`src/rtl/data_mem_access_unit.sv`:
```
// data_mem_access_unit
// ---------------------------------------------------------------------------
// Load/store initiator for a word-wide data memory. The unit takes one
// byte/halfword/word request at a time. It presents the word index on the
// memory read and write address ports and returns the selected, extended
// load lane. Sub-word stores are read-modify-write because the memory only
// writes whole words.
//
// Optional feature macro: MISALIGN_TRAP_EN
//   defined   : misaligned H/W accesses complete with resp_error=1.
//   undefined : the low address bits that would be misaligned are ignored.
//               H uses addr[1] as its lane and W uses the whole word.
//
// Ports
//   clk, reset          system clock; synchronous active-high reset
//   req_valid/req_ready request handshake (see below)
//   req_write           1 = store, 0 = load
//   req_funct3          000 B, 001 H, 010 W, 100 BU, 101 HU
//   req_addr            byte address
//   req_wdata           store data (low bits used for B/H)
//   resp_valid          one-cycle completion pulse
//   resp_rdata          extended load data (0 for stores and errors), held
//   resp_error          illegal funct3 / misalignment, held
//   mem_read_address    word index to memory
//   mem_write_address   word index to memory
//   mem_data_write      full word to write
//   mem_write_enabled   write strobe, high only while in STORE
//   mem_data_out        read word from memory
//   dbg_state           current FSM state, for observation only
//
// Handshake: a request transfers on a posedge where req_valid && req_ready.
// req_ready is high only in IDLE. All request fields are latched on that edge,
// so later changes to the request inputs are ignored until the next transfer.
// ---------------------------------------------------------------------------
module data_mem_access_unit #(
  parameter int XLEN = 32
) (
  input  logic            clk,
  input  logic            reset,
  input  logic            req_valid,
  output logic            req_ready,
  input  logic            req_write,
  input  logic [2:0]      req_funct3,
  input  logic [XLEN-1:0] req_addr,
  input  logic [XLEN-1:0] req_wdata,
  output logic            resp_valid,
  output logic [XLEN-1:0] resp_rdata,
  output logic            resp_error,
  output logic [XLEN-1:0] mem_read_address,
  output logic [XLEN-1:0] mem_write_address,
  output logic [XLEN-1:0] mem_data_write,
  output logic            mem_write_enabled,
  input  logic [XLEN-1:0] mem_data_out,
  output logic [2:0]      dbg_state
);

  typedef enum logic [2:0] {
    S_IDLE      = 3'd0,
    S_LOAD_WAIT = 3'd1,
    S_RMW_WAIT  = 3'd2,
    S_STORE     = 3'd3,
    S_DONE      = 3'd4
  } state_t;

  state_t            r_state;
  state_t            w_next_state;

  logic              r_ready;
  logic              r_mem_we;
  logic [XLEN-1:0]   r_word_addr;
  logic [XLEN-1:0]   r_mem_wdata;
  logic [XLEN-1:0]   r_resp_rdata;
  logic              r_resp_error;
  logic [2:0]        r_funct3;
  logic [1:0]        r_addr_lo;
  logic [15:0]       r_wdata_lo;

  logic              w_accept;
  logic              w_illegal;
  logic              w_misaligned;
  logic              w_error;
  logic [7:0]        w_byte;
  logic [15:0]       w_half;
  logic [XLEN-1:0]   w_load_data;
  logic [XLEN-1:0]   w_merged;

  // r_ready is high exactly in IDLE outside reset, so an accept implies IDLE.
  assign w_accept = req_valid && r_ready;

  // Request classification on the live inputs; only used on the accept edge.
  // BU/HU are load-only encodings.
  assign w_illegal = (req_funct3 == 3'b011) || (req_funct3 == 3'b110) ||
                     (req_funct3 == 3'b111) ||
                     (req_write && (req_funct3[2:1] == 2'b10));

`ifdef MISALIGN_TRAP_EN
  assign w_misaligned = ((req_funct3[1:0] == 2'b01) && req_addr[0]) ||
                        ((req_funct3 == 3'b010) && (req_addr[1:0] != 2'b00));
`else
  assign w_misaligned = 1'b0;
`endif

  assign w_error = w_illegal || w_misaligned;

  // ---------------- FSM: state register ----------------
  always_ff @(posedge clk) begin
    if (reset) begin
      r_state <= S_IDLE;
    end else begin
      r_state <= w_next_state;
    end
  end

  // ---------------- FSM: next state ----------------
  always_comb begin
    w_next_state = r_state;
    case (r_state)
      S_IDLE: begin
        if (w_accept) begin
          if (w_error) begin
            w_next_state = S_DONE;
          end else if (!req_write) begin
            w_next_state = S_LOAD_WAIT;
          end else if (req_funct3 == 3'b010) begin
            w_next_state = S_STORE;
          end else begin
            w_next_state = S_RMW_WAIT;
          end
        end
      end
      S_LOAD_WAIT: w_next_state = S_DONE;
      S_RMW_WAIT:  w_next_state = S_STORE;
      S_STORE:     w_next_state = S_DONE;
      S_DONE:      w_next_state = S_IDLE;
      default:     w_next_state = S_IDLE;
    endcase
  end

  // ---------------- Load lane select and extension ----------------
  // Lanes are little-endian. For halfwords, only addr[1] selects the lane.
  // When misalignment is not trapped, this also gives the "treat addr[0] as 0"
  // behaviour for free.
  always_comb begin
    w_byte = 8'h00;
    case (r_addr_lo)
      2'd0: w_byte = mem_data_out[7:0];
      2'd1: w_byte = mem_data_out[15:8];
      2'd2: w_byte = mem_data_out[23:16];
      2'd3: w_byte = mem_data_out[31:24];
      default: w_byte = 8'h00;
    endcase
    w_half = r_addr_lo[1] ? mem_data_out[31:16] : mem_data_out[15:0];

    w_load_data = '0;
    case (r_funct3)
      3'b000:  w_load_data = {{(XLEN-8){w_byte[7]}}, w_byte};
      3'b001:  w_load_data = {{(XLEN-16){w_half[15]}}, w_half};
      3'b010:  w_load_data = mem_data_out;
      3'b100:  w_load_data = {{(XLEN-8){1'b0}}, w_byte};
      3'b101:  w_load_data = {{(XLEN-16){1'b0}}, w_half};
      default: w_load_data = '0;
    endcase
  end

  // ---------------- Store merge ----------------
  // Only SB/SH reach RMW_WAIT. Replace the addressed lane in the word just read.
  always_comb begin
    w_merged = mem_data_out;
    if (r_funct3[1:0] == 2'b00) begin
      w_merged[{r_addr_lo, 3'b000} +: 8] = r_wdata_lo[7:0];
    end else begin
      w_merged[{r_addr_lo[1], 4'b0000} +: 16] = r_wdata_lo;
    end
  end

  // ---------------- Datapath registers ----------------
  always_ff @(posedge clk) begin
    if (reset) begin
      r_ready      <= 1'b0;
      r_mem_we     <= 1'b0;
      r_word_addr  <= '0;
      r_mem_wdata  <= '0;
      r_resp_rdata <= '0;
      r_resp_error <= 1'b0;
      r_funct3     <= 3'b000;
      r_addr_lo    <= 2'b00;
      r_wdata_lo   <= 16'h0000;
    end else begin
      // Both registered from the next state so they line up with the state.
      r_ready  <= (w_next_state == S_IDLE);
      r_mem_we <= (w_next_state == S_STORE);

      case (r_state)
        S_IDLE: begin
          if (w_accept) begin
            r_word_addr <= {2'b00, req_addr[XLEN-1:2]};
            r_funct3    <= req_funct3;
            r_addr_lo   <= req_addr[1:0];
            r_wdata_lo  <= req_wdata[15:0];
            if (w_error) begin
              r_resp_rdata <= '0;
              r_resp_error <= 1'b1;
            end else if (req_write && (req_funct3 == 3'b010)) begin
              r_mem_wdata <= req_wdata;
            end
          end
        end
        S_LOAD_WAIT: begin
          r_resp_rdata <= w_load_data;
          r_resp_error <= 1'b0;
        end
        S_RMW_WAIT: begin
          r_mem_wdata <= w_merged;
        end
        S_STORE: begin
          r_resp_rdata <= '0;
          r_resp_error <= 1'b0;
        end
        default: begin
        end
      endcase
    end
  end

  assign req_ready         = r_ready;
  assign resp_valid        = (r_state == S_DONE);
  assign resp_rdata        = r_resp_rdata;
  assign resp_error        = r_resp_error;
  assign mem_read_address  = r_word_addr;
  assign mem_write_address = r_word_addr;
  assign mem_data_write    = r_mem_wdata;
  assign mem_write_enabled = r_mem_we;
  assign dbg_state         = r_state;

endmodule
```
`config.mk`:
```
export PLATFORM = asap7
export DESIGN_NAME = data_mem_access_unit
export DESIGN_NICKNAME = d
export VERILOG_FILES = /design/src/rtl/data_mem_access_unit.sv
export SDC_FILE = /design/constraint.sdc
export NUM_CORES = 1
export LEC_CHECK = 0
export ABC_CLOCK_PERIOD_IN_PS = 280
export BUFFER_PORTS_ARGS = -buffer_cell BUFx2_ASAP7_75t_R
export CAP_MARGIN = 15
export CORE_ASPECT_RATIO = 1.2
export CORE_MARGIN = 2
export CORE_UTILIZATION = 52
export CORNER = BC
export CTS_BUF_LIST = BUFx16f_ASAP7_75t_R
export CTS_CLUSTER_DIAMETER = 40
export DETAILED_ROUTE_END_ITERATION = 8
export PLACE_DENSITY = 0.9
export SLEW_MARGIN = 20
export SYNTH_ARGS = -nofsm -noshare
export SYNTH_HDL_FRONTEND = slang
export SYNTH_SLANG_ARGS = --single-unit
```
`constraint.sdc`:
```
# times in ps, capacitances in fF
create_clock -name clk -period 280 [get_ports clk]
set_clock_uncertainty 10 [all_clocks]
set_input_delay 56 -clock clk [delete_from_list [all_inputs] [get_ports clk]]
set_output_delay 56 -clock clk [all_outputs]
set_load 1 [all_outputs]
```
# [Word level (Yosys, flattened, before mapping)]
# Cells that the tools add are included.
[classes] n_addsub=2 eq_ne=21 n_shift=4 mux=21 n_reduce_logical=19
[ops] op="$mux 32" count=6
[ops] op="$pmux 32 s5" count=1
[ops] op="$pmux 32 s3" count=1
[ops] op="$bwmux 32" count=2
[ops] op="$pmux 32 s2" count=1
[ops] op="$pmux 8 s4" count=1
[ops] op="$shift 16x7->32 const A" count=1
[ops] op="$shift 8x7->32 const A" count=1
[ops] op="$shiftx 16x7->32" count=1
[ops] op="$shiftx 8x7->32" count=1
[ops] op="$eq 3x2->1 const B" count=6
[ops] op="$mux 16" count=1
[ops] op="$eq 3x3->1 const B" count=5
[ops] op="$neg 5->7" count=2
[ops] op="$logic_not 3->1" count=3
[ops] op="$pmux 3 s3" count=1
[ops] op="$ne 2x2->1 const B" count=4
[ops] op="$eq 2x2->1 const B" count=3
[ops] op="$eq 3x1->1 const B" count=2
[ops] op="$mux 3" count=2
[ops] op="$reduce_and 3->1" count=2
[ops] op="$logic_not 2->1" count=2
[ops] op="$reduce_and 4->1" count=1
[ops] op="$reduce_bool 2->1" count=2
[ops] op="other kinds (9)" count=15
[totals] regBits=121 inputBits=103 wordCells=77

# [Depth between registers and ports, before layout]
# Gate-level depths: netlist of the first run.
[logic_depth] word_depth=8 ltp_mapped=8 depth_no_buf=5

# [Least setup slack after synthesis of the first run]
# Ideal clock, no wire load.
[synth_timing] path_type="input to register" from="input req_valid" to="register r_resp_rdata[23] (netlist: resp_rdata[23])" setup_time_ps=11.6 t_arrival_ps=193.2 t_required_ps=258.4 slack_ps=65.2 cell_stages=8 path_buffers=3 path_cell_list="AND4x2 -> BUFx6f -> AND2x4 -> AO21x2 -> OR2x2 -> BUFx6f -> BUFx12f -> OAI22x1"
[synth_between] elab_chain_len=3
[synth_rtl] item="start, declared" line_no="40" text="input logic req_valid,"
[synth_rtl] item="$logic_and 1x1->1" line_no="88" text="assign w_accept = req_valid && r_ready;"
[synth_rtl] item="$ne 2x2->1 (no source line)"
[synth_rtl] item="$reduce_and 3->1 (no source line)"
[synth_rtl] item="end signal, assigned" line_no="209" text="r_resp_rdata <= w_load_data;"
[synth_rtl] item="end, declared" line_no="72" text="logic [XLEN-1:0] r_resp_rdata;"
# Every way passes these cells.
# A chain may end at the register's enable or synchronous reset.

# [Worst setup path after layout of the first run]
[layout_timing] from="register r_addr_lo[1]" to="register r_resp_rdata[18] (netlist: resp_rdata[18])"
[layout_between] elab_chain_len=4
[layout_rtl] item="start, declared" line_no="75" text="logic [1:0] r_addr_lo;"
[layout_rtl] item="start signal, assigned" line_no="198" text="r_addr_lo <= req_addr[1:0];"
[layout_rtl] item="$eq 2x2->1 (tied with other cells)" line_no="145" text="case (r_addr_lo)"
[layout_rtl] item="$pmux 8 s4" line_no="145"
[layout_rtl] item="$pmux 32 s5 (*)" line_no="155" text="case (r_funct3)"
[layout_rtl] item="$pmux 32 s3 (*)" line_no="193" text="case (r_state)"
# Every way passes the cells marked *; elsewhere a longest branch is shown, timed or not.

==> reports/metrics.csv, run 1 <==
metric,value,unit
outcome,"complete, no violations",
Mapped Cells,739,
Die Wd,16.18,um
"Avg Cell Area, Syn",0.1253,um^2
final period utilization,88.92,%
DR pass1 iterations,5,
post-cts resize count,0,
area added between synthesis and finish,22.52,%
Slew @ Worst Pin,87.74,ps
Reg2Reg Setup Slack,31,ps
GRT Resource Usage Total,9.958,%
Non-Filler Instances,1033,
hold path startpoint,req_wdata[28],
Initial Util,53.48,%
switch share,26.96,%
Antenna Nets Post-Route,0,
worst hold path type,primary input to register,
io pins,238,
worst skew pair latency,46,ps
Required @ worst endpoint,300,ps
CTS H-tree depth,4,
DRT iter0 DRCs,257,
max layer used,M6,
Reg-to-Reg End,resp_rdata[18],
"commonest non-fill, non-tap cells in the layout","233 x BUFx2, 128 x INVx1, 121 x DFFHQNx1",
Root Buffer,BUFx16f,
M2 WL,769,um
max-cap check violation count,0,
#FFs+latches synth,121,
clock network power share,43.8,%
M4 wire length,399,um
area of the multi-input gates,44.47,um^2
combinational share of power,20.4,%
CP endpoint kind,register,
hold_buf cts,0,
RR Startpoint,r_addr_lo[1],
Worst-path clk slew,9,ps
Slew headroom,72.58,%
Total Wirelength,2518,um
via density per instance,7.390,
stages on the worst setup path,5,
largest net degree at the start of global routing,51,
placed inst area,106.9,um^2
area share of fa/ha/maj cells after synthesis,0,%
CP Data Arrival Time,269,ps
P_int,1532,uW
mapped cell area,92.57,um^2
"commonest non-fill, non-tap cell in the layout",BUFx2,
startpoint types,register,
register area,35.28,um^2
RSZ-0062 raised after global routing,no,
crit path time final,249.0,ps
yosys warns,1,
Die ar.,301.2,um^2
Routability Congestion,0.5909,
Worst Hold Path EP,mem_data_write[28],
CORE AREA,173.1,um^2
Sw Pwr,565.4,uW
main combinational cell family by area after synthesis,compound AO/OA/AOI/OAI gates,
CP max FO,16,
Layout fillers,837,
I/O Buffers,233,
routed via count,7634,
"Slowest-stage cell, CP",DFFHQNx1,
Max VDD drop,6.573,mV
wire per inst,2.438,um
antenna cells,0,
Fin Setup TNS,0,ps
WL M3,1117,um
worst-case clock buffer depth,2,
Max Freq,4016,MHz
simple-gate share of the synthesized area,14.43,%
count of buffer and inverter cells on the critical path,1,
Clock Sinks,121,
cells along the critical path,"INVx1, AOI211x1, OR3x1, AND3x1, OAI22x1",
worst reg2reg path depth,5,
detailed placement HPWL,2014,um
register area share after synthesis,38.12,%
# setup viols final,0,
PnR worst setup slack,31.03,ps
design area,113.4,um^2
critical path's top delay family,simple AND/OR/NAND/NOR gates,
share of cells above drive strength 1,42.39,%
Sequential Power Share,35.8,%
Pwr Density,18490,mW/mm^2
Synth cell types,34,
DRC viols,0,
Setup WS pre-CTS,40.23,ps
vias in the first global route,7054,
Num CTS Buffers,17,
die height,18.62,um
placed cell count,1002,
Min-Delay Path Depth,3,
first-pass GRT wire length,3793,um
LEAKAGE,0.07001,uW
CTS tree,done,
XOR/XNOR Fraction of Synth Area,0,%
Crit Path Class,register to register,
CP peak stage delay,61,ps
endpoints failing hold,0,
complex-gate fraction of the synthesized area,33.55,%
gr ovfl total,0,
Row Count,53,
postcts setup bufs,0,
Layout Nets,1018,
fin. max-slew vios,0,
[state kept, by name (all words and copies together) (netlist names), 2 cells and up]
signal,count
dbg_state,3
mem_data_write,32
mem_read_address,30
r_addr_lo,2
r_funct3,3
r_wdata_lo,16
resp_rdata,32
[cell type report]
class / count / area share (%)
Inverter: 124 / 4.782
Clock inverter: 13 / 0.6942
Sequential cell: 121 / 31.11
Timing Repair Buffer: 248 / 16.24
Tie cell: 4 / 0.1543
Multi-Input combinational cell: 399 / 39.21
Clock buffer: 18 / 5.091
Tap cell: 106 / 2.725
[synthesized netlist by cell type, drive strengths merged]
cell / n / share of area (%)
INV: 124 / 5.9
AO32: 17 / 2.1
AO21: 61 / 5.8
NAND2: 35 / 3.3
AND4: 1 / 0.13
OA21: 3 / 0.33
DFFHQN: 121 / 38
AO222: 7 / 1.3
AOI22: 1 / 0.16
OR2: 2 / 0.19
OR4: 3 / 0.33
AO221: 23 / 3.6
AND5: 1 / 0.32
AOI211: 3 / 0.57
NOR3: 1 / 0.17
AO22: 14 / 2.0
AOI21: 19 / 2.4
BUF: 94 / 8.0
OR3: 20 / 1.9
AOI221: 16 / 3.5
AO31: 2 / 0.50
OAI21: 1 / 0.13
TIELO: 1 / 0.047
OA211: 68 / 8.6
OAI22: 16 / 2.5
NOR2: 23 / 2.2
AND3: 30 / 2.8
AND2: 32 / 3.1
[worst register-to-register path: cells and delay by family (launching register included)]
family	cells	stage delay, ps
AOI/OAI and AO/OA	2	40
buffers and inverters	1	38
DFF	1	61
and+or+nand+nor	2	84
[metrics by stage]
| step | total power, uW | hold slack, ps | utilization (%) |
|---|---|---|---|
| 2_1_floorplan | 1099 | 24.02 | - |
| 3_3_place_gp | 1187 | 25.25 | 61.73 |
| 3_5_place_dp | 1192 | 25.46 | 61.73 |
| 4_1_cts | 2101 | 16.71 | 65.52 |
| 5_1_grt | 2145 | 17.91 | 65.52 |
| 6_report | 2097 | 18.05 | 65.52 |
[routing by layer]
metal  vias to the layer above  global-route usage (%)
M7                           -                       0
M6                           0                       0
M5                           2                   6.078
M4                         150                   5.898
M3                         649                   18.44
M2                        3927                   18.98
M1                        2906                       -
[worst max path at each step]
stage,start,to
after floorplan,req_valid,resp_rdata[23]
after global placement,req_valid,mem_read_address[7]
after detailed placement,req_valid,resp_rdata[17]
after CTS,r_addr_lo[1],resp_rdata[17]
after global routing,r_addr_lo[1],resp_rdata[19]
final,r_addr_lo[1],resp_rdata[18]
[cells by family after synthesis]
| kind of cell | after synthesis |
|---|---|
| AOI/OAI and AO/OA | 251 |
| buffers and inverters | 218 |
| and+or+nand+nor | 148 |
| DFF | 121 |
| other | 1 |
[power groups by stage]
stage	clock network (uW)	registers, uW	logic [uW]
floorplan	0	758	341
global placement	0	765	422
detailed placement	0	766	426
CTS	923	751	427
global route	945	752	448
finish	919	750	428
No activity file was read; power rests on OpenSTA's default activity.
==> run 2, diff against run 1 <==
Settings changed: ABC_AREA from default to 1, BUFFER_PORTS_ARGS -buffer_cell BUFx2_ASAP7_75t_R to -buffer_cell BUFx4_ASAP7_75t_R, CORE_UTILIZATION 52 to 56, PLACE_DENSITY 0.9 to 0.91.
==> run 2 against run 1 <==
The run now ends with negative setup slack unresolved; largest power group unchanged; synthesized cell count grew 47%; worst setup slack lost 37 ps; routed wire length grew 34%; final area grew 38%; die area grew 23%; utilization grew 3.4 points; non-clock buffer count grew 18; sequential share of layout area shrank 8.6 points; critical path depth grew 1; total power grew 18%; count of clock-buffer cells in the layout grew 1.
==> reports/metrics.csv, run 2 <==
metric,value,unit
outcome,"finished, violations left",
failing checks,negative setup slack,
"count leader, synth",AOI21x1,
GRT M2 Usage,21.10,%
# setup viols final,5,
Worst Hold Path EP,mem_data_write[23],
area added between synthesis and finish,21.14,%
CORE AREA,227.7,um^2
final hold slack,11.30,ps
Initial Util,56.88,%
via density per instance,7.195,
top_reg_cell synth,DFFHQNx1,
main combinational cell family by area after synthesis,compound AO/OA/AOI/OAI gates,
ranking of synthesized cells by area,"DFFHQNx1 27%, AOI21x1 16%, OAI21x1 12%",
#FFs+latches synth,121,
Max Freq,3494,MHz
Crit Path Class,register to register,
worst-case clock buffer depth,2,
Reg-to-Reg End,mem_data_write[0],
CP Data Arrival Time,311,ps
XOR/XNOR Fraction of Synth Area,0,%
most used routing layer,M3,
Worst-path clk slew,9,ps
"commonest non-fill, non-tap cells in the layout","233 x BUFx4, 174 x AOI21x1, 136 x INVx1",
Layout Nets,1348,
detailed placement HPWL,2666,um
Die ar.,369.4,um^2
clock network power share,41.4,%
Root Buffer,BUFx16f,
wire per inst,2.446,um
DR pass1 iterations,4,
Clock Sinks,121,
Antenna Nets Post-Route,0,
fin. max-slew vios,0,
Routability Congestion,0.6330,
P_int,1650,uW
yosys warns,1,
final period utilization,102.2,%
Fin Setup TNS,-21.97,ps
Synth cell types,29,
simple-gate share of the synthesized area,22.01,%
M3 Usage GRT,22.55,%
Total Wirelength,3376,um
routed via count,9929,
CTS H-tree depth,4,
CTS tree,done,
Row Count,61,
hold_buf cts,0,
gr ovfl total,0,
Slew headroom,41.43,%
area of the multi-input gates,75.63,um^2
first-pass GRT wire length,5140,um
Pwr Density,15780,mW/mm^2
LEAKAGE,0.1002,uW
worst reg2reg path depth,6,
ys async rst share,0,%
DRC viols,0,
switch share,33.35,%
Mapped Cells,1089,
final core occ,68.90,%
post-synth top area cell,DFFHQNx1,
GRT Resource Usage Total,10.91,%
crit path time final,286.2,ps
mapped cell area,129.5,um^2
CP endpoint kind,register,
complex-gate fraction of the synthesized area,36.39,%
vias in the first global route,9368,
io pins,238,
Min-Delay Path Depth,2,
Sequential Power Share,30.5,%
startpoint types,register,
share of cells above drive strength 1,32.51,%
Slew @ Worst Pin,187.4,ps
CP max FO,88,
Required @ worst endpoint,305,ps
DRT iter0 DRCs,203,
max-cap check violation count,0,
endpoints failing hold,0,
Num CTS Buffers,17,
worst skew pair latency,52,ps
postcts setup bufs,0,
Reg2Reg Setup Slack,-6,ps
antenna cells,0,
post-cts resize count,0,
largest net degree at the start of global routing,89,
Die Wd,17.88,um
RSZ-0062 raised after global routing,no,
Sw Pwr,825.7,uW
area share of fa/ha/maj cells after synthesis,0,%
"commonest non-fill, non-tap cell in the layout",BUFx4,
I/O Buffers,233,
die height,20.66,um
register area share after synthesis,27.25,%
grt M4 use,5.674,%
combinational share of power,28.0,%
RR Startpoint,r_addr_lo[1],
PnR worst setup slack,-6.235,ps
synth cell count leaders,"174 x AOI21x1, 136 x INVx1, 129 x OAI21x1",
worst hold path type,primary input to register,
Layout fillers,1093,
"Avg Cell Area, Syn",0.1189,um^2
Max VDD drop,8.233,mV
Yosys top cell area share,27.25,%
register area,35.31,um^2
hold path startpoint,reset,
## run 2: cell count changes in the layout (fill, tap and decap cells not counted), sizes merged, moves of 25 or more
cell | previous run | this run
OAI21 | 1 | 129
AO21 | 61 | 16
AND2 | 32 | 7
OA211 | 68 | 13
NAND2 | 35 | 129
NOR2 | 23 | 81
OA21 | 3 | 74
AOI21 | 19 | 174
AND3 | 30 | 4
NAND3 | 0 | 34
## run 2: worst max-delay path, stage by stage (launching register included)
cell and delay (ps):
DFFHQNx3 77, BUFx24 37, NAND2x1 40, AOI21x1 14
AOI21x1 16, NAND3x1 10, AOI21x1 10
## run 2: logic make-up after synthesis
| kind of cell | Yosys count |
|---|---|
| flops | 121 |
| simple gates | 276 |
| other cells | 1 |
| compound gates | 415 |
| buf+inv | 276 |
## run 2: how the worst max path moves through the flow
stage / from / endpoint / slack [ps] / cells past startpoint
after global placement: dbg_state[2] / mem_data_write[22] / 45 / 6
after detailed placement: dbg_state[2] / mem_data_write[6] / 41 / 6
after CTS: dbg_state[2] / mem_data_write[21] / 40 / 6
after floorplan: dbg_state[0] / mem_data_write[0] / 83 / 8
after global routing: r_addr_lo[1] / mem_data_write[0] / 23 / 6
final: r_addr_lo[1] / mem_data_write[0] / -6 / 6
## run 2: power by group through the flow
| stage | clock, uW | sequential, uW | combinational (uW) |
|---|---|---|---|
| global route | 1050 | 756 | 717 |
| finish | 1030 | 756 | 694 |
| floorplan | 0 | 747 | 571 |
| CTS | 1030 | 756 | 688 |
| detailed placement | 0 | 772 | 685 |
| global placement | 0 | 772 | 680 |
## run 2: final cells by class
class / count / area share [%]
Tap cell: 122 / 2.268
Multi-Input combinational cell: 691 / 48.21
Tie cell: 4 / 0.1115
Sequential cell: 121 / 22.51
Clock inverter: 13 / 1.329
Timing Repair Buffer: 266 / 17.56
Inverter: 144 / 4.136
Clock buffer: 19 / 3.885
## run 2: layer usage
metal  vias to the layer above  part of all wire [%]  wire [um]
M4                         168                    14        467
M1                        3804                     -          -
M5                           0                   5.5        184
M7                           -                     0          0
M6                           0                     0          0
M2                        5242                    30       1020
M3                         715                    50       1704
## run 2: per-stage QoR
stage	setup slack (ps)	cell area [um^2]	instances	power, uW
finish	-6.235	156.9	1380	2476
floorplan	83.27	129.6	1092	1318
detailed placement	41.30	148.7	1348	1458
CTS	39.77	156.9	1380	2471
global route	22.51	156.9	1380	2526
global placement	44.88	148.7	1348	1451
==> run 3, diff against run 2 <==
Settings changed: ABC_CLOCK_PERIOD_IN_PS 280 to 339, CORE_UTILIZATION 56 to 60, PLACE_DENSITY 0.91 to 0.95.
Clock period 280 ps to 339 ps, I/O delays scaled along.
==> run 3 against run 2 <==
The run now ends clean; count of clock-buffer cells in the layout down 2; total power is 20% lower; sequential share of layout area rose by 0.30 points; die area is 5.3% lower; worst setup slack better by 77 ps; non-clock buffer count is 5 lower; combinational power decreased by 19%; cell count down 0.65%; final area down 1.3%; critical path type unchanged.
==> reports/metrics.csv, run 3 (synthesis gave the netlist of run 2 again) <==
metric,value,unit
Fin Setup TNS,0,ps
worst skew pair latency,48,ps
share of cells above drive strength 1,32.24,%
wire per inst,2.399,um
io pins,238,
placed cell count,1339,
Die ar.,349.8,um^2
gr ovfl total,0,
# setup viols final,0,
Row Count,59,
CTS H-tree depth,4,
RSZ-0062 raised after global routing,no,
vias in the first global route,9297,
GRT Resource Usage Total,11.34,%
Antenna Nets Post-Route,0,
largest net degree at the start of global routing,49,
Slew @ Worst Pin,156.6,ps
postcts setup bufs,0,
LEAKAGE,0.09841,uW
CP max FO,37,
Pwr Density,12830,mW/mm^2
fin. max-slew vios,0,
Total Wirelength,3289,um
Num CTS Buffers,17,
CORE AREA,212.5,um^2
Root Buffer,BUFx16f,
die height,20.09,um
Non-Filler Instances,1371,
Max VDD drop,5.066,mV
CP endpoint kind,register,
DR pass1 iterations,4,
worst-case clock buffer depth,2,
DRC viols,0,
post-cts resize count,0,
area added between synthesis and finish,19.56,%
Routability Congestion,0.6054,
Die Wd,17.41,um
final period utilization,79.26,%
worst hold path type,primary input to register,
DRT iter0 DRCs,189,
I/O Buffers,233,
detailed placement HPWL,2619,um
routed via count,9844,
"commonest non-fill, non-tap cell in the layout",BUFx4,
first-pass GRT wire length,5059,um
Slew headroom,51.05,%
Initial Util,60.95,%
Clock Sinks,121,
Worst-path clk slew,11,ps
"commonest non-fill, non-tap cells in the layout","233 x BUFx4, 174 x AOI21x1, 136 x INVx1",
CP Data Arrival Time,298,ps
max-cap check violation count,0,
endpoints failing hold,0,
Max Freq,3722,MHz
antenna cells,0,
startpoint types,register,
Crit Path Class,register to register,
via density per instance,7.180,
CTS tree,done,
Required @ worst endpoint,368,ps
Layout Nets,1343,
hold_buf cts,0,
outcome,"complete, no violations",
crit path time final,268.7,ps
==> run 3: changes by cell type in the layout (fill, tap and decap cells not counted), sizes merged <==
| cell | delta |
|---|---|
| BUF | -7 |
| CKINVDC | -3 |
| INV | +5 |
==> run 3: worst max-delay path, stage by stage, from the launching register on <==
cell      delay, ps
DFFHQNx1         61
NAND3x2          27
BUFx3            43
OAI21x1          21
BUFx6f           24
NAND3x1          30
AOI21x1          10
==> run 3: stage by stage <==
| step | utilization [%] | instance area, um^2 | power (uW) | setup slack (ps) | hold WS [ps] |
|---|---|---|---|---|---|
| finish | 72.87 | 154.8 | 1987 | 70.30 | 29.16 |
| CTS | 72.87 | 154.8 | 1988 | 74.95 | 27.56 |
| detailed placement | 69.51 | 147.7 | 1196 | 69.78 | 33.71 |
| global route | 72.87 | 154.8 | 2031 | 69.56 | 25.41 |
| global placement | 69.51 | 147.7 | 1189 | 71.71 | 33.36 |
| floorplan | - | 129.6 | 1089 | 135.8 | 31.06 |
==> run 3: cell type report <==
class	instances	area, um^2
Clock inverter	15	1.691
Tap cell	118	3.441
Tie cell	4	0.1750
Timing Repair Buffer	261	26.64
Sequential cell	121	35.31
Inverter	144	6.488
Multi-Input combinational cell	691	75.63
Fill cell	999	57.65
Clock buffer	17	5.453
==> run 3: path summary, 6_finish.rpt <==
path / slack, ps / cells after the start / from / end
setup / recovery: 70 / 6 / dbg_state[2] / mem_data_write[31]
hold / removal: 29 / 2 / req_addr[4] / mem_read_address[2]
setup reg to reg: 70 / 6 / dbg_state[2] / mem_data_write[31]
hold reg to reg: 34 / 3 / mem_data_write[7] / mem_data_write[7]
==> run 3: report_power, final <==
part	internal (uW)	switching, uW
logic	228	336
clock network	489	311
registers	590	33.1
==> run 3: metal layers <==
metal | up-vias | wire [um] | GRT usage, %
M1 | 3794 | - | -
M7 | - | 0 | 0
M6 | 0 | 0 | 0
M2 | 5173 | 968 | 21.61
M4 | 176 | 479 | 6.291
M5 | 0 | 200 | 4.561
M3 | 701 | 1641 | 23.02
